File: src/rtl/branch_redirect_ctrl_if.sv
// ---------------------------------------------------------------------------
// branch_redirect_ctrl_if
//
// Bundles the fetch-port handshake, the execute-stage control-flow inputs and
// the flush/misalign/performance outputs of branch_redirect_ctrl.
//
// Signals:
//   fetch_pc          32  request address                 (ctrl -> fetch)
//   fetch_valid        1  request valid                   (ctrl -> fetch)
//   fetch_ready        1  request accepted when both high (fetch -> ctrl)
//   fetch_resp_valid   1  one in-order response returned  (fetch -> ctrl)
//   resp_drop          1  discard this cycle's response   (ctrl -> fetch)
//   ex_valid           1  execute holds a control-flow op (ex -> ctrl)
//   ex_branch          1  conditional branch              (ex -> ctrl)
//   ex_jump            1  jal/jalr                        (ex -> ctrl)
//   ex_taken           1  branch comparator result        (ex -> ctrl)
//   ex_target         32  resolved target                 (ex -> ctrl)
//   flush              1  squash stages younger than ex   (ctrl -> pipe)
//   misalign           1  taken target not word-aligned   (ctrl -> pipe)
//   perf_branches     32  conditional branches resolved   (ctrl -> perf)
//   perf_taken        32  redirects taken                 (ctrl -> perf)
//
// Modports: master = the redirect controller, slave = fetch/execute side.
// ---------------------------------------------------------------------------
interface branch_redirect_ctrl_if;
    logic [31:0] fetch_pc;
    logic        fetch_valid;
    logic        fetch_ready;
    logic        fetch_resp_valid;
    logic        resp_drop;
    logic        ex_valid;
    logic        ex_branch;
    logic        ex_jump;
    logic        ex_taken;
    logic [31:0] ex_target;
    logic        flush;
    logic        misalign;
    logic [31:0] perf_branches;
    logic [31:0] perf_taken;

    modport master (
        output fetch_pc, fetch_valid, resp_drop, flush, misalign,
               perf_branches, perf_taken,
        input  fetch_ready, fetch_resp_valid, ex_valid, ex_branch, ex_jump,
               ex_taken, ex_target
    );

    modport slave (
        input  fetch_pc, fetch_valid, resp_drop, flush, misalign,
               perf_branches, perf_taken,
        output fetch_ready, fetch_resp_valid, ex_valid, ex_branch, ex_jump,
               ex_taken, ex_target
    );
endinterface

File: src/rtl/branch_redirect_ctrl.sv
// ---------------------------------------------------------------------------
// branch_redirect_ctrl
//
// Fetch-side control-flow sequencer. Owns the PC, issues sequential fetch
// requests (predict-not-taken), tracks outstanding fetches, and redirects on
// a resolved taken branch or jump. A misaligned taken target redirects to
// TRAP_VEC instead. After a redirect with fetches still in flight, the block
// drains (drops) their stale responses before fetching from the new PC.
//
// Ports:
//   clk  in  clock
//   rst  in  synchronous active-high reset
//   bus  branch_redirect_ctrl_if.master (fetch handshake, execute inputs,
//        flush/misalign pulses, performance counters)
//
// Parameters: RESET_PC, TRAP_VEC, MAX_OUT (1..7 outstanding requests).
//
// Optional feature macro: BRANCH_PERF_EN -- when defined, perf_branches and
// perf_taken are live 32-bit wrapping counters; otherwise both read 0.
// ---------------------------------------------------------------------------
module branch_redirect_ctrl #(
    parameter logic [31:0] RESET_PC = 32'h0000_0000,
    parameter logic [31:0] TRAP_VEC = 32'h0000_0004,
    parameter int          MAX_OUT  = 2
) (
    input logic                   clk,
    input logic                   rst,
    branch_redirect_ctrl_if.master bus
);
    localparam logic [2:0] MAX_CNT = 3'(MAX_OUT);

    typedef enum logic {
        RUN,
        DRAIN
    } state_t;

    state_t      state;
    logic [31:0] pc;
    logic [2:0]  cnt;

    logic        act;
    logic        redirect;
    logic        target_misaligned;
    logic        fetch_valid;
    logic        accept;
    logic [2:0]  cnt_next;

    always_comb begin
        act               = bus.ex_jump | (bus.ex_branch & bus.ex_taken);
        // Gated by rst so the pulses read 0 during reset regardless of state.
        redirect          = bus.ex_valid & act & (state == RUN) & ~rst;
        target_misaligned = (bus.ex_target[1:0] != 2'b00);
        // A redirect withdraws any request offered in the same cycle.
        fetch_valid       = (state == RUN) & (cnt < MAX_CNT) & ~redirect & ~rst;
        accept            = fetch_valid & bus.fetch_ready;

        // Accept and response together cancel out; a response with nothing
        // outstanding is a protocol error and must not wrap the counter.
        cnt_next = cnt;
        if (accept && !bus.fetch_resp_valid) begin
            cnt_next = cnt + 3'd1;
        end else if (!accept && bus.fetch_resp_valid && cnt != 3'd0) begin
            cnt_next = cnt - 3'd1;
        end
    end

    assign bus.fetch_pc    = pc;
    assign bus.fetch_valid = fetch_valid;
    assign bus.flush       = redirect;
    assign bus.misalign    = redirect & target_misaligned;
    // The response arriving in the redirect cycle itself is already stale.
    assign bus.resp_drop   = ~rst & ((state == DRAIN) | redirect);

    always_ff @(posedge clk) begin
        if (rst) begin
            state <= RUN;
            pc    <= RESET_PC;
            cnt   <= 3'd0;
        end else begin
            cnt <= cnt_next;
            case (state)
                RUN: begin
                    if (redirect) begin
                        pc    <= target_misaligned ? TRAP_VEC : bus.ex_target;
                        // Only drain if fetches are still in flight after
                        // this cycle's response has been counted.
                        state <= (cnt_next != 3'd0) ? DRAIN : RUN;
                    end else if (accept) begin
                        pc <= pc + 32'd4;
                    end
                end
                DRAIN: begin
                    // Execute is ignored here; only stale responses matter.
                    if (cnt_next == 3'd0) begin
                        state <= RUN;
                    end
                end
                default: state <= RUN;
            endcase
        end
    end

`ifdef BRANCH_PERF_EN
    logic [31:0] perf_branches_q;
    logic [31:0] perf_taken_q;

    always_ff @(posedge clk) begin
        if (rst) begin
            perf_branches_q <= 32'd0;
            perf_taken_q    <= 32'd0;
        end else begin
            if (bus.ex_valid && bus.ex_branch && state == RUN) begin
                perf_branches_q <= perf_branches_q + 32'd1;
            end
            if (redirect) begin
                perf_taken_q <= perf_taken_q + 32'd1;
            end
        end
    end

    assign bus.perf_branches = perf_branches_q;
    assign bus.perf_taken    = perf_taken_q;
`else
    assign bus.perf_branches = 32'd0;
    assign bus.perf_taken    = 32'd0;
`endif

endmodule

File: src/flat_wrapper.sv
// flat-port wrapper written by rule: the top's interface ports become plain ports
module branch_redirect_ctrl_flat 
#(
    parameter logic [31:0] RESET_PC = 32'h0000_0000,
    parameter logic [31:0] TRAP_VEC = 32'h0000_0004,
    parameter int          MAX_OUT  = 2
)
  (clk, rst, bus_fetch_pc, bus_fetch_valid, bus_resp_drop, bus_flush, bus_misalign, bus_perf_branches, bus_perf_taken, bus_fetch_ready, bus_fetch_resp_valid, bus_ex_valid, bus_ex_branch, bus_ex_jump, bus_ex_taken, bus_ex_target);
  branch_redirect_ctrl_if bus_i ();
  input logic clk;
  input logic rst;
  output wire logic [$bits(bus_i.fetch_pc)-1:0] bus_fetch_pc;
  output wire logic [$bits(bus_i.fetch_valid)-1:0] bus_fetch_valid;
  output wire logic [$bits(bus_i.resp_drop)-1:0] bus_resp_drop;
  output wire logic [$bits(bus_i.flush)-1:0] bus_flush;
  output wire logic [$bits(bus_i.misalign)-1:0] bus_misalign;
  output wire logic [$bits(bus_i.perf_branches)-1:0] bus_perf_branches;
  output wire logic [$bits(bus_i.perf_taken)-1:0] bus_perf_taken;
  input wire logic [$bits(bus_i.fetch_ready)-1:0] bus_fetch_ready;
  input wire logic [$bits(bus_i.fetch_resp_valid)-1:0] bus_fetch_resp_valid;
  input wire logic [$bits(bus_i.ex_valid)-1:0] bus_ex_valid;
  input wire logic [$bits(bus_i.ex_branch)-1:0] bus_ex_branch;
  input wire logic [$bits(bus_i.ex_jump)-1:0] bus_ex_jump;
  input wire logic [$bits(bus_i.ex_taken)-1:0] bus_ex_taken;
  input wire logic [$bits(bus_i.ex_target)-1:0] bus_ex_target;
  assign bus_fetch_pc = bus_i.fetch_pc;
  assign bus_fetch_valid = bus_i.fetch_valid;
  assign bus_resp_drop = bus_i.resp_drop;
  assign bus_flush = bus_i.flush;
  assign bus_misalign = bus_i.misalign;
  assign bus_perf_branches = bus_i.perf_branches;
  assign bus_perf_taken = bus_i.perf_taken;
  assign bus_i.fetch_ready = bus_fetch_ready;
  assign bus_i.fetch_resp_valid = bus_fetch_resp_valid;
  assign bus_i.ex_valid = bus_ex_valid;
  assign bus_i.ex_branch = bus_ex_branch;
  assign bus_i.ex_jump = bus_ex_jump;
  assign bus_i.ex_taken = bus_ex_taken;
  assign bus_i.ex_target = bus_ex_target;
  branch_redirect_ctrl #(.RESET_PC(RESET_PC), .TRAP_VEC(TRAP_VEC), .MAX_OUT(MAX_OUT)) u_core (.clk(clk), .rst(rst), .bus(bus_i));
endmodule
File: config.mk
export PLATFORM = asap7
export DESIGN_NAME = branch_redirect_ctrl_flat
export DESIGN_NICKNAME = d
export VERILOG_FILES = /design/src/rtl/branch_redirect_ctrl_if.sv /design/src/rtl/branch_redirect_ctrl.sv /design/src/flat_wrapper.sv
export SDC_FILE = /design/constraint.sdc
export NUM_CORES = 1
export LEC_CHECK = 0
export ABC_AREA = 1
export BUFFER_PORTS_ARGS = -buffer_cell BUFx3_ASAP7_75t_R
export CORE_MARGIN = 0.75
export CORE_UTILIZATION = 45
export CORNER = WC
export DETAILED_ROUTE_END_ITERATION = 16
export PLACE_DENSITY = 0.77
export SYNTH_ARGS = -nofsm -noshare
export SYNTH_HDL_FRONTEND = slang
export SYNTH_SLANG_ARGS = --single-unit
export TNS_END_PERCENT = 100
File: constraint.sdc
# times in ps, capacitances in fF
create_clock -name clk -period 375 [get_ports clk]
set_input_delay 18.75 -clock clk [delete_from_list [all_inputs] [get_ports clk]]
set_output_delay 18.75 -clock clk [all_outputs]
set_load 1 [all_outputs]
==> results.py, run 1 <==
metrics = {
    "cells_and_area": {
        "stdcell_area_sq_um": 60.7,
        "fillers": 507,
        "drive_above_1_share_pct": 46.7,
        "areaGrowthSynthToFinish_pct": 42.7,
        "antenna_cells": 0,
        "nets": 628,
        "stdcell_count": 659,
    },
    "timing": {
        "skew_ps": 10.4,
        "tightest_slew_ps": 149,
        "setup_viol": 28,
        "fmax_mhz": 2550,
        "slew_viol_final": 0,
        "worst_slack_ps": -17.4,
        "hold_ws_ps": 6.83,
        "period_needed_ps": 392,
        "slew-limit-headroom_pct": 53.5,
        "fin_crit_sh_pct": 105,
        "grt_setup_unrepaired": "true",
        "hold_viol": 0,
    },
    "clocking": {
        "clkLatencyLatePin_ps": 81,
        "root_buffer": "BUFx2",
        "cts.sinks": 34,
        "tritoncts": "built",
        "htreeDepth": 2,
        "cts.reportedPaths.clkPinSlew_ps": 52,
        "cts_buffer_depth": 2,
        "cts_buffers": 5,
    },
    "synthesis": {
        "synth.most_common_cell": "BUFx2",
        "netlist_area_sq_um": 42.6,
        "yosysUniqueCellTypes": 31,
        "synth_warnings": 1,
        "synth_seq_cells": 34,
        "syn_inst": 398,
        "ys.flop_type": "DFFHQNx1",
        "ys_seq_area_share_pct": 23.3,
        "synth_top_area_share_pct": 23.3,
        "yosys-top-cells-area": "DFFHQNx1, BUFx2, AOI21x1",
        "avgSynthCellArea_sq_um": 0.107,
        "ys_top_cells_by_count": "BUFx2, INVx1, AOI21x1",
        "async_reset_ff_share_pct": 0,
        "yosysTopAreaCell": "DFFHQNx1",
    },
    "critical_path": {
        "cpMostUsedCell": "NAND2x1",
        "max_stage_delay_ps": 94,
        "r2r_cells": 10,
        "r2r-end": "u_core.bus.fetch_pc[27]",
        "r2r_setup_slack_ps": -17,
        "cp-endpoint": "u_core.bus.fetch_pc[27]",
        "worst_ep_required_time_ps": 431,
        "r2r_start": "u_core.bus.fetch_pc[8]",
        "arrival_ps": 448,
        "cp_slowest_cell": "DFFHQNx1",
        "startpoint_type": "register",
        "crit_fanout": 6,
        "cp_cell_sequence": "NOR2x1, NAND2x1, NOR2x2, NAND3x2, NOR2x2, NAND2x2, NOR2x1, NAND2x1, NAND2x1, AOI21x1",
        "crit_type": "register to register",
        "endpoint_kind": "register",
        "cp-startpoint": "u_core.bus.fetch_pc[8]",
    },
    "placed_design": {
        "dp_cells": 585,
        "hpwl_um": 782,
        "placed_area_sq_um": 52.9,
        "io_buffers": 73,
        "preCtsSetupSlack_ps": -14.8,
        "place_congestion": 0.580,
    },
    "floorplan": {
        "start_util_pct": 46.6,
        "die_area_sq_um": 126,
        "io_pins": 140,
        "die_w_um": 11.2,
        "die_y_um": 11.2,
        "core_sq_um": 91.3,
        "num_rows": 35,
    },
    "outcome": {
        "violations": "setup timing",
        "status": "finished, violations left",
    },
    "pwr": {
        "total_power_mw": 0.305,
        "intPower_mw": 0.198,
        "power_frac_seq_pct": 34.4,
        "p_leak_nw": 820,
        "power_per_cell_area_mw_per_mm2": 5020,
        "swShare_pct": 34.8,
        "netSwitchingPower_mw": 0.106,
        "power_frac_comb_pct": 47.5,
        "pwr-share-clk_pct": 18.2,
        "ir_worst_vdd_mv": 1.67,
    },
    "job": {
        "cap_violations": 0,
    },
    "grt": {
        "grt_pass1_vias": 3897,
        "grt_start_max_net_pins": 21,
        "track_usage_pct": 10.1,
        "grt_pass1_wl_um": 1660,
        "grt_overflow_total": 0,
    },
    "routing": {
        "via_per_inst": 5.86,
        "final_antenna_net_count": 0,
        "vias": 3865,
        "drc": 0,
        "wl_um": 1060,
        "drt-initial-drc-count": 58,
        "drt-wirelength-per-cell_um": 1.60,
        "dr.pass1.iters": 4,
    },
    "min_path": {
        "min_path_type": "input pin to register",
    },
}
logic make-up (layout without fill, tap and decap cells):
| group | count (synthesis) | after routing | synth area share (%) |
|---|---|---|---|
| buffers and inverters | 136 | 261 | 20.2 |
| AOI/OAI and AO/OA | 119 | 119 | 30.6 |
| and+or+nand+nor | 106 | 107 | 25.1 |
| DFF | 34 | 34 | 23.3 |
| xor gates and xnor gates | 2 | 2 | 0.754 |
| other | 1 | 66 | 0.103 |
layer usage:
layer	GRT usage [%]	up-vias	part of all wire [%]	wire length, um
M2	21.3	1950	34	358
M3	20.8	293	49	513
M6	0	0	0	0
M7	0	-	0	0
M1	-	1540	-	-
M4	3.43	82	12	126
M5	3.52	0	5.6	59
per-stage QoR:
stage / utilization, % / setup TNS, ps
3_5_place_dp: 57.9 / -95.0
4_1_cts: 64.1 / -463
2_1_floorplan: - / -915
3_3_place_gp: 57.9 / -9.54
6_report: 66.5 / -255
5_1_grt: 66.5 / -781
final cells by class:
class | count | area, sq um | share of cell area, %
well taps | 70 | 2.04 | 3.36
multi-input cells | 228 | 25.2 | 41.5
inverters | 54 | 2.55 | 4.20
tie cells | 66 | 2.89 | 4.75
flip-flops and latches | 34 | 9.91 | 16.3
repair buffers | 199 | 17.4 | 28.6
clock buffers | 8 | 0.758 | 1.25
worst min path at each step:
stage                                   end  cells after the start  slack, ps                 start
floorplan           u_core.bus.fetch_pc[15]                      2         32     bus_ex_target[15]
global placement    u_core.bus.fetch_pc[26]                      3         57     bus_ex_target[26]
detailed placement  u_core.bus.fetch_pc[26]                      3         58     bus_ex_target[26]
CTS                  u_core.bus.fetch_pc[8]                      4          2      bus_ex_target[8]
global route                  u_core.cnt[0]                      4          3  bus_fetch_resp_valid
finish                        u_core.cnt[0]                      4          7  bus_fetch_resp_valid
worst max-delay path: cells and delay by family, from the launching register on:
kind | cells | cell delay [ps]
and+or+nand+nor | 9 | 256
DFF | 1 | 94
AOI/OAI and AO/OA | 1 | 17
sequential cells by signal, summed over array words and instances, names as in the netlist:
signal / flops
u_core.cnt: 3
u_core.state: 1
u_core.bus.fetch_pc: 30
repair_timing:
item	in CTS	in global routing
gates resized for setup	19	20
endpoints found under the setup margin	33	36
pin swaps	15	22
endpoints found under the hold margin	29	2
setup buffers	8	9
hold buffers	44	2
gates cloned	2	2
power groups by stage:
stage / Clock, mW / Sequential, mW / Combinational [mW]
after floorplan: 0 / 0.111 / 0.0879
after global placement: 0 / 0.108 / 0.121
after detailed placement: 0 / 0.108 / 0.122
after CTS: 0.0547 / 0.105 / 0.136
after global routing: 0.0579 / 0.105 / 0.151
final: 0.0554 / 0.105 / 0.145
cell usage in the layout (no fill, tap or decap), types with 7 or more instances in the layout:
cell type | netlist | final
NOR2x1 | 27 | 23
OAI21x1 | 11 | 11
DFFHQNx1 | 34 | 34
NAND2x1 | 28 | 25
AND3x1 | 14 | 13
BUFx6f | 1 | 14
AND2x2 | 12 | 11
INVx2 | 5 | 8
NOR2x2 | 3 | 7
OA21x2 | 23 | 23
AO21x1 | 35 | 35
BUFx2 | 77 | 103
INVx1 | 49 | 45
BUFx3 | 2 | 83
AOI21x1 | 38 | 38
TIELOx1 | 1 | 66
Power figures use the tool's default switching activity.
==> run 2: changes to the inputs <==
--- a/config.mk
+++ b/config.mk
@@ -8,5 +8,4 @@
 export ABC_AREA = 1
 export BUFFER_PORTS_ARGS = -buffer_cell BUFx3_ASAP7_75t_R
-export CORE_MARGIN = 0.75
 export CORE_UTILIZATION = 45
 export CORNER = WC
==> constraint.sdc (replaced) <==
# times in ps, capacitances in fF
create_clock -name clk -period 375 [get_ports clk]
set_input_delay 18.75 -clock clk [delete_from_list [all_inputs] [get_ports clk]]
set_output_delay 18.75 -clock clk [all_outputs]
set_load 2 [all_outputs]
==> results.py, run 2 (same netlist as run 1, synthesis figures left out) <==
metrics = {
    "clocking": {
        "cts.reportedPaths.clkPinSlew_ps": 55,
        "root_buffer": "BUFx2",
        "cts.sinks": 34,
        "tritoncts": "built",
        "cts_buffer_depth": 2,
        "htreeDepth": 2,
        "cts_buffers": 5,
        "clkLatencyLatePin_ps": 79,
    },
    "critical_path": {
        "crit_type": "register to register",
        "arrival_ps": 457,
        "startpoint_type": "register",
        "worst_ep_required_time_ps": 431,
        "crit_fanout": 8,
        "r2r_setup_slack_ps": -25,
        "endpoint_kind": "register",
    },
    "cells_and_area": {
        "layout_common_cells": "BUFx2, BUFx3, TIELOx1",
        "antenna_cells": 0,
        "largest_reg_flops": 30,
        "drive_above_1_share_pct": 45.8,
        "nets": 626,
        "areaGrowthSynthToFinish_pct": 40.4,
        "layout_commonest_cell": "BUFx2",
        "utilization_pct": 65.4,
    },
    "min_path": {
        "min_path_type": "input pin to register",
    },
    "routing": {
        "drt-wirelength-per-cell_um": 1.60,
        "drt-initial-drc-count": 67,
        "dr_wl_m3_um": 516,
        "dr.pass1.iters": 3,
        "drc": 0,
        "vias": 3931,
        "wl_m4_um": 127,
        "via_per_inst": 5.98,
        "wl_um": 1050,
        "wl_m2_um": 346,
        "routed.top_layer": "M5",
        "final_antenna_net_count": 0,
    },
    "floorplan": {
        "die_y_um": 11.7,
        "die_area_sq_um": 137,
        "core_sq_um": 91.3,
        "num_rows": 35,
        "io_pins": 140,
        "start_util_pct": 46.6,
        "die_w_um": 11.7,
    },
    "outcome": {
        "violations": "setup timing",
        "status": "finished, violations left",
    },
    "timing": {
        "fmax_mhz": 2500,
        "fin_crit_sh_pct": 107,
        "tightest_slew_ps": 142,
        "slew_viol_final": 0,
        "skew_ps": 7.92,
        "setup_viol": 34,
        "hold_ws_ps": 0.796,
        "hold_viol": 0,
        "period_needed_ps": 400,
        "worst_slack_ps": -25.3,
        "grt_setup_unrepaired": "true",
        "slew-limit-headroom_pct": 55.7,
    },
    "pwr": {
        "ir_worst_vdd_mv": 1.96,
        "power_per_cell_area_mw_per_mm2": 5160,
        "p_leak_nw": 796,
    },
    "placed_design": {
        "io_buffers": 73,
        "hpwl_um": 807,
        "place_congestion": 0.566,
    },
    "grt": {
        "grt_start_max_net_pins": 21,
        "grt_overflow_total": 0,
        "grt_pass1_vias": 3807,
        "grt_pass1_wl_um": 1660,
        "track_usage_pct": 9.08,
    },
    "job": {
        "cap_violations": 0,
    },
}
## run 2: path summary, 6_finish.rpt
kind / start / end / cells after the start
min: rst / u_core.cnt[2] / 4
max: u_core.state / u_core.bus.fetch_pc[25] / 10
max reg2reg: u_core.state / u_core.bus.fetch_pc[25] / 10
min reg2reg: u_core.bus.fetch_pc[31] / u_core.bus.fetch_pc[31] / 2
## run 2: metal layers
metal,vias to the layer above,track usage [%]
M1,1537,-
M5,0,2.68
M2,2013,17.9
M3,301,19.7
M4,80,3.64
M7,-,0
M6,0,0
## run 2: worst max-delay path, stage by stage (launching register included)
cell and delay (ps):
DFFHQNx1 95, BUFx3 40, INVx2 12, AOI21x1 16, BUFx6f 33, NAND3x2 25
AND2x6 60, BUFx12f 33, AO21x1 25, NAND2x1 18, AOI21x1 19
## run 2: per-stage QoR
| stage | area, sq um | std cells | setup WS (ps) | TNS, ps | total power [mW] |
|---|---|---|---|---|---|
| final | 59.8 | 657 | -25.3 | -528 | 0.308 |
| after global placement | 53.0 | 587 | -8.25 | -84.2 | 0.236 |
| after global routing | 59.8 | 657 | -37.7 | -888 | 0.317 |
| after CTS | 58.5 | 645 | -21.8 | -418 | 0.304 |
| after detailed placement | 53.0 | 587 | -19.8 | -276 | 0.237 |
| after floorplan | 45.5 | 463 | -39.7 | -917 | 0.206 |
## run 2: repair_timing
action | CTS | global route
setup buffers | 6 | 12
cloned | 2 | 0
hold buffers | 42 | 0
pin swaps | 23 | 7
setup endpoints to repair | 36 | 36
resized for setup | 26 | 5
hold endpoints to repair | 29 | 0
## run 2: power breakdown
group	switching, mW	internal (mW)	leakage (nW)
Clock	0.0304	0.0252	11.8
Sequential	0.00628	0.0984	90.8
Combinational	0.0744	0.0726	693
## run 2: area by class of cell
class                           count  area [sq um]
Fill cell                         510          31.6
Multi-Input combinational cell    227          24.6
Timing Repair Buffer              198          17.0
Sequential cell                    34          9.91
Tie cell                           66          2.89
Inverter                           54          2.57
Tap cell                           70          2.04
Clock buffer                        8         0.758
==> run 3: changes to the inputs <==
Settings changed: SKIP_LAST_GASP set to 1.
==> results.py, run 3 (same netlist as run 1, synthesis figures left out) <==
metrics = {
    "placed_design": {
        "dp_cells": 587,
        "io_buffers": 73,
        "hpwl_um": 807,
        "place_congestion": 0.566,
        "placed_area_sq_um": 53.0,
    },
    "job": {
        "cap_violations": 0,
    },
    "clocking": {
        "htreeDepth": 2,
        "cts_buffers": 5,
        "cts_buffer_depth": 2,
        "clkLatencyLatePin_ps": 79,
        "root_buffer": "BUFx2",
        "cts.reportedPaths.clkPinSlew_ps": 54,
        "cts.sinks": 34,
        "tritoncts": "built",
    },
    "routing": {
        "via_per_inst": 5.96,
        "wl_um": 1050,
        "final_antenna_net_count": 0,
        "dr.pass1.iters": 3,
        "drc": 0,
        "vias": 3913,
        "drt-wirelength-per-cell_um": 1.60,
        "drt-initial-drc-count": 69,
    },
    "floorplan": {
        "die_w_um": 11.7,
        "die_area_sq_um": 137,
        "start_util_pct": 46.6,
        "core_sq_um": 91.3,
        "num_rows": 35,
        "io_pins": 140,
        "die_y_um": 11.7,
    },
    "grt": {
        "grt_pass1_wl_um": 1650,
        "top_usage_layer": "M3",
        "grt_use_m2_pct": 17.9,
        "grt.m4_usage_pct": 3.64,
        "track_usage_pct": 9.07,
        "grt_pass1_vias": 3811,
        "gr-usage-m3_pct": 19.7,
        "grt_start_max_net_pins": 21,
        "grt_overflow_total": 0,
    },
    "critical_path": {
        "worst_ep_required_time_ps": 431,
        "arrival_ps": 456,
        "crit_type": "register to register",
        "startpoint_type": "register",
        "crit_fanout": 8,
        "endpoint_kind": "register",
    },
    "cells_and_area": {
        "areaGrowthSynthToFinish_pct": 40.4,
        "seqCellArea_sq_um": 9.91,
        "layout_commonest_cell": "BUFx2",
        "layout_common_cells": "BUFx2, BUFx3, TIELOx1",
        "nets": 626,
        "multi_input_area_sq_um": 24.6,
        "stdcell_count": 657,
        "stdcell_area_sq_um": 59.8,
        "drive_above_1_share_pct": 45.8,
        "largest_reg_flops": 30,
        "antenna_cells": 0,
        "fillers": 510,
    },
    "timing": {
        "hold_viol": 0,
        "grt_setup_unrepaired": "true",
        "slew_viol_final": 0,
        "period_needed_ps": 400,
        "slew-limit-headroom_pct": 55.5,
        "hold_ws_ps": 1.27,
        "skew_ps": 7.56,
        "fmax_mhz": 2500,
        "setup_viol": 34,
        "fin_crit_sh_pct": 107,
        "tightest_slew_ps": 143,
        "worst_slack_ps": -24.8,
    },
    "min_path": {
        "min_path_type": "input pin to register",
    },
    "outcome": {
        "status": "finished, violations left",
        "violations": "setup timing",
    },
    "pwr": {
        "ir_worst_vdd_mv": 1.96,
        "power_per_cell_area_mw_per_mm2": 5150,
        "p_leak_nw": 796,
    },
}
==> run 3: cell counts in the layout (fill, tap and decap cells not counted) <==
Identical to the previous run, type by type.
==> run 3: critical path, cell delays in order (launching register included) <==
cell	delay, ps
DFFHQNx1	95
BUFx3	40
INVx2	12
AOI21x1	16
BUFx6f	33
NAND3x2	25
AND2x6	60
BUFx12f	33
AO21x1	25
NAND2x1	18
AOI21x1	19
==> run 3: where the power goes <==
group	switching, mW	internal (mW)
sequential	0.00629	0.0984
combinational	0.0744	0.0726
clock	0.0301	0.0252
total	0.111	0.196
==> run 3: layout make-up <==
class                      instances  area share, %
multi-input combinational        227           41.1
sequential                        34           16.6
clock buffer                       8           1.27
tap                               70           3.42
tie                               66           4.83
timing repair buffer             198           28.5
inverter                          54           4.29
==> run 3: worst paths after layout <==
check,endpoint,depth (start not counted),start,slack (ps)
max,u_core.bus.fetch_pc[25],10,u_core.state,-25
min reg2reg,u_core.bus.fetch_pc[31],2,u_core.bus.fetch_pc[31],98
max reg2reg,u_core.bus.fetch_pc[25],10,u_core.state,-25
min,u_core.cnt[2],4,rst,1
==> run 3: repair_timing <==
item,CTS,global route
hold endpoints to repair,29,0
hold buffers,42,0
cloned,2,0
pin swaps,19,6
setup endpoints to repair,36,36
setup buffers,6,12
resized for setup,26,5
==> run 3: metrics by stage <==
stage / setup TNS, ps / setup slack [ps] / utilization, % / power [mW]
floorplan: -917 / -39.7 / - / 0.206
global placement: -84.2 / -8.25 / 58.1 / 0.236
detailed placement: -276 / -19.8 / 58.1 / 0.237
CTS: -421 / -21.8 / 64.1 / 0.304
global route: -887 / -37.8 / 65.4 / 0.317
finish: -543 / -24.8 / 65.4 / 0.308
==> run 3: metal layers <==
layer / routed length [um] / up-vias
M4: 125 / 80
M3: 523 / 286
M2: 348 / 2010
M1: - / 1537
M7: 0 / -
M6: 0 / 0
M5: 56 / 0
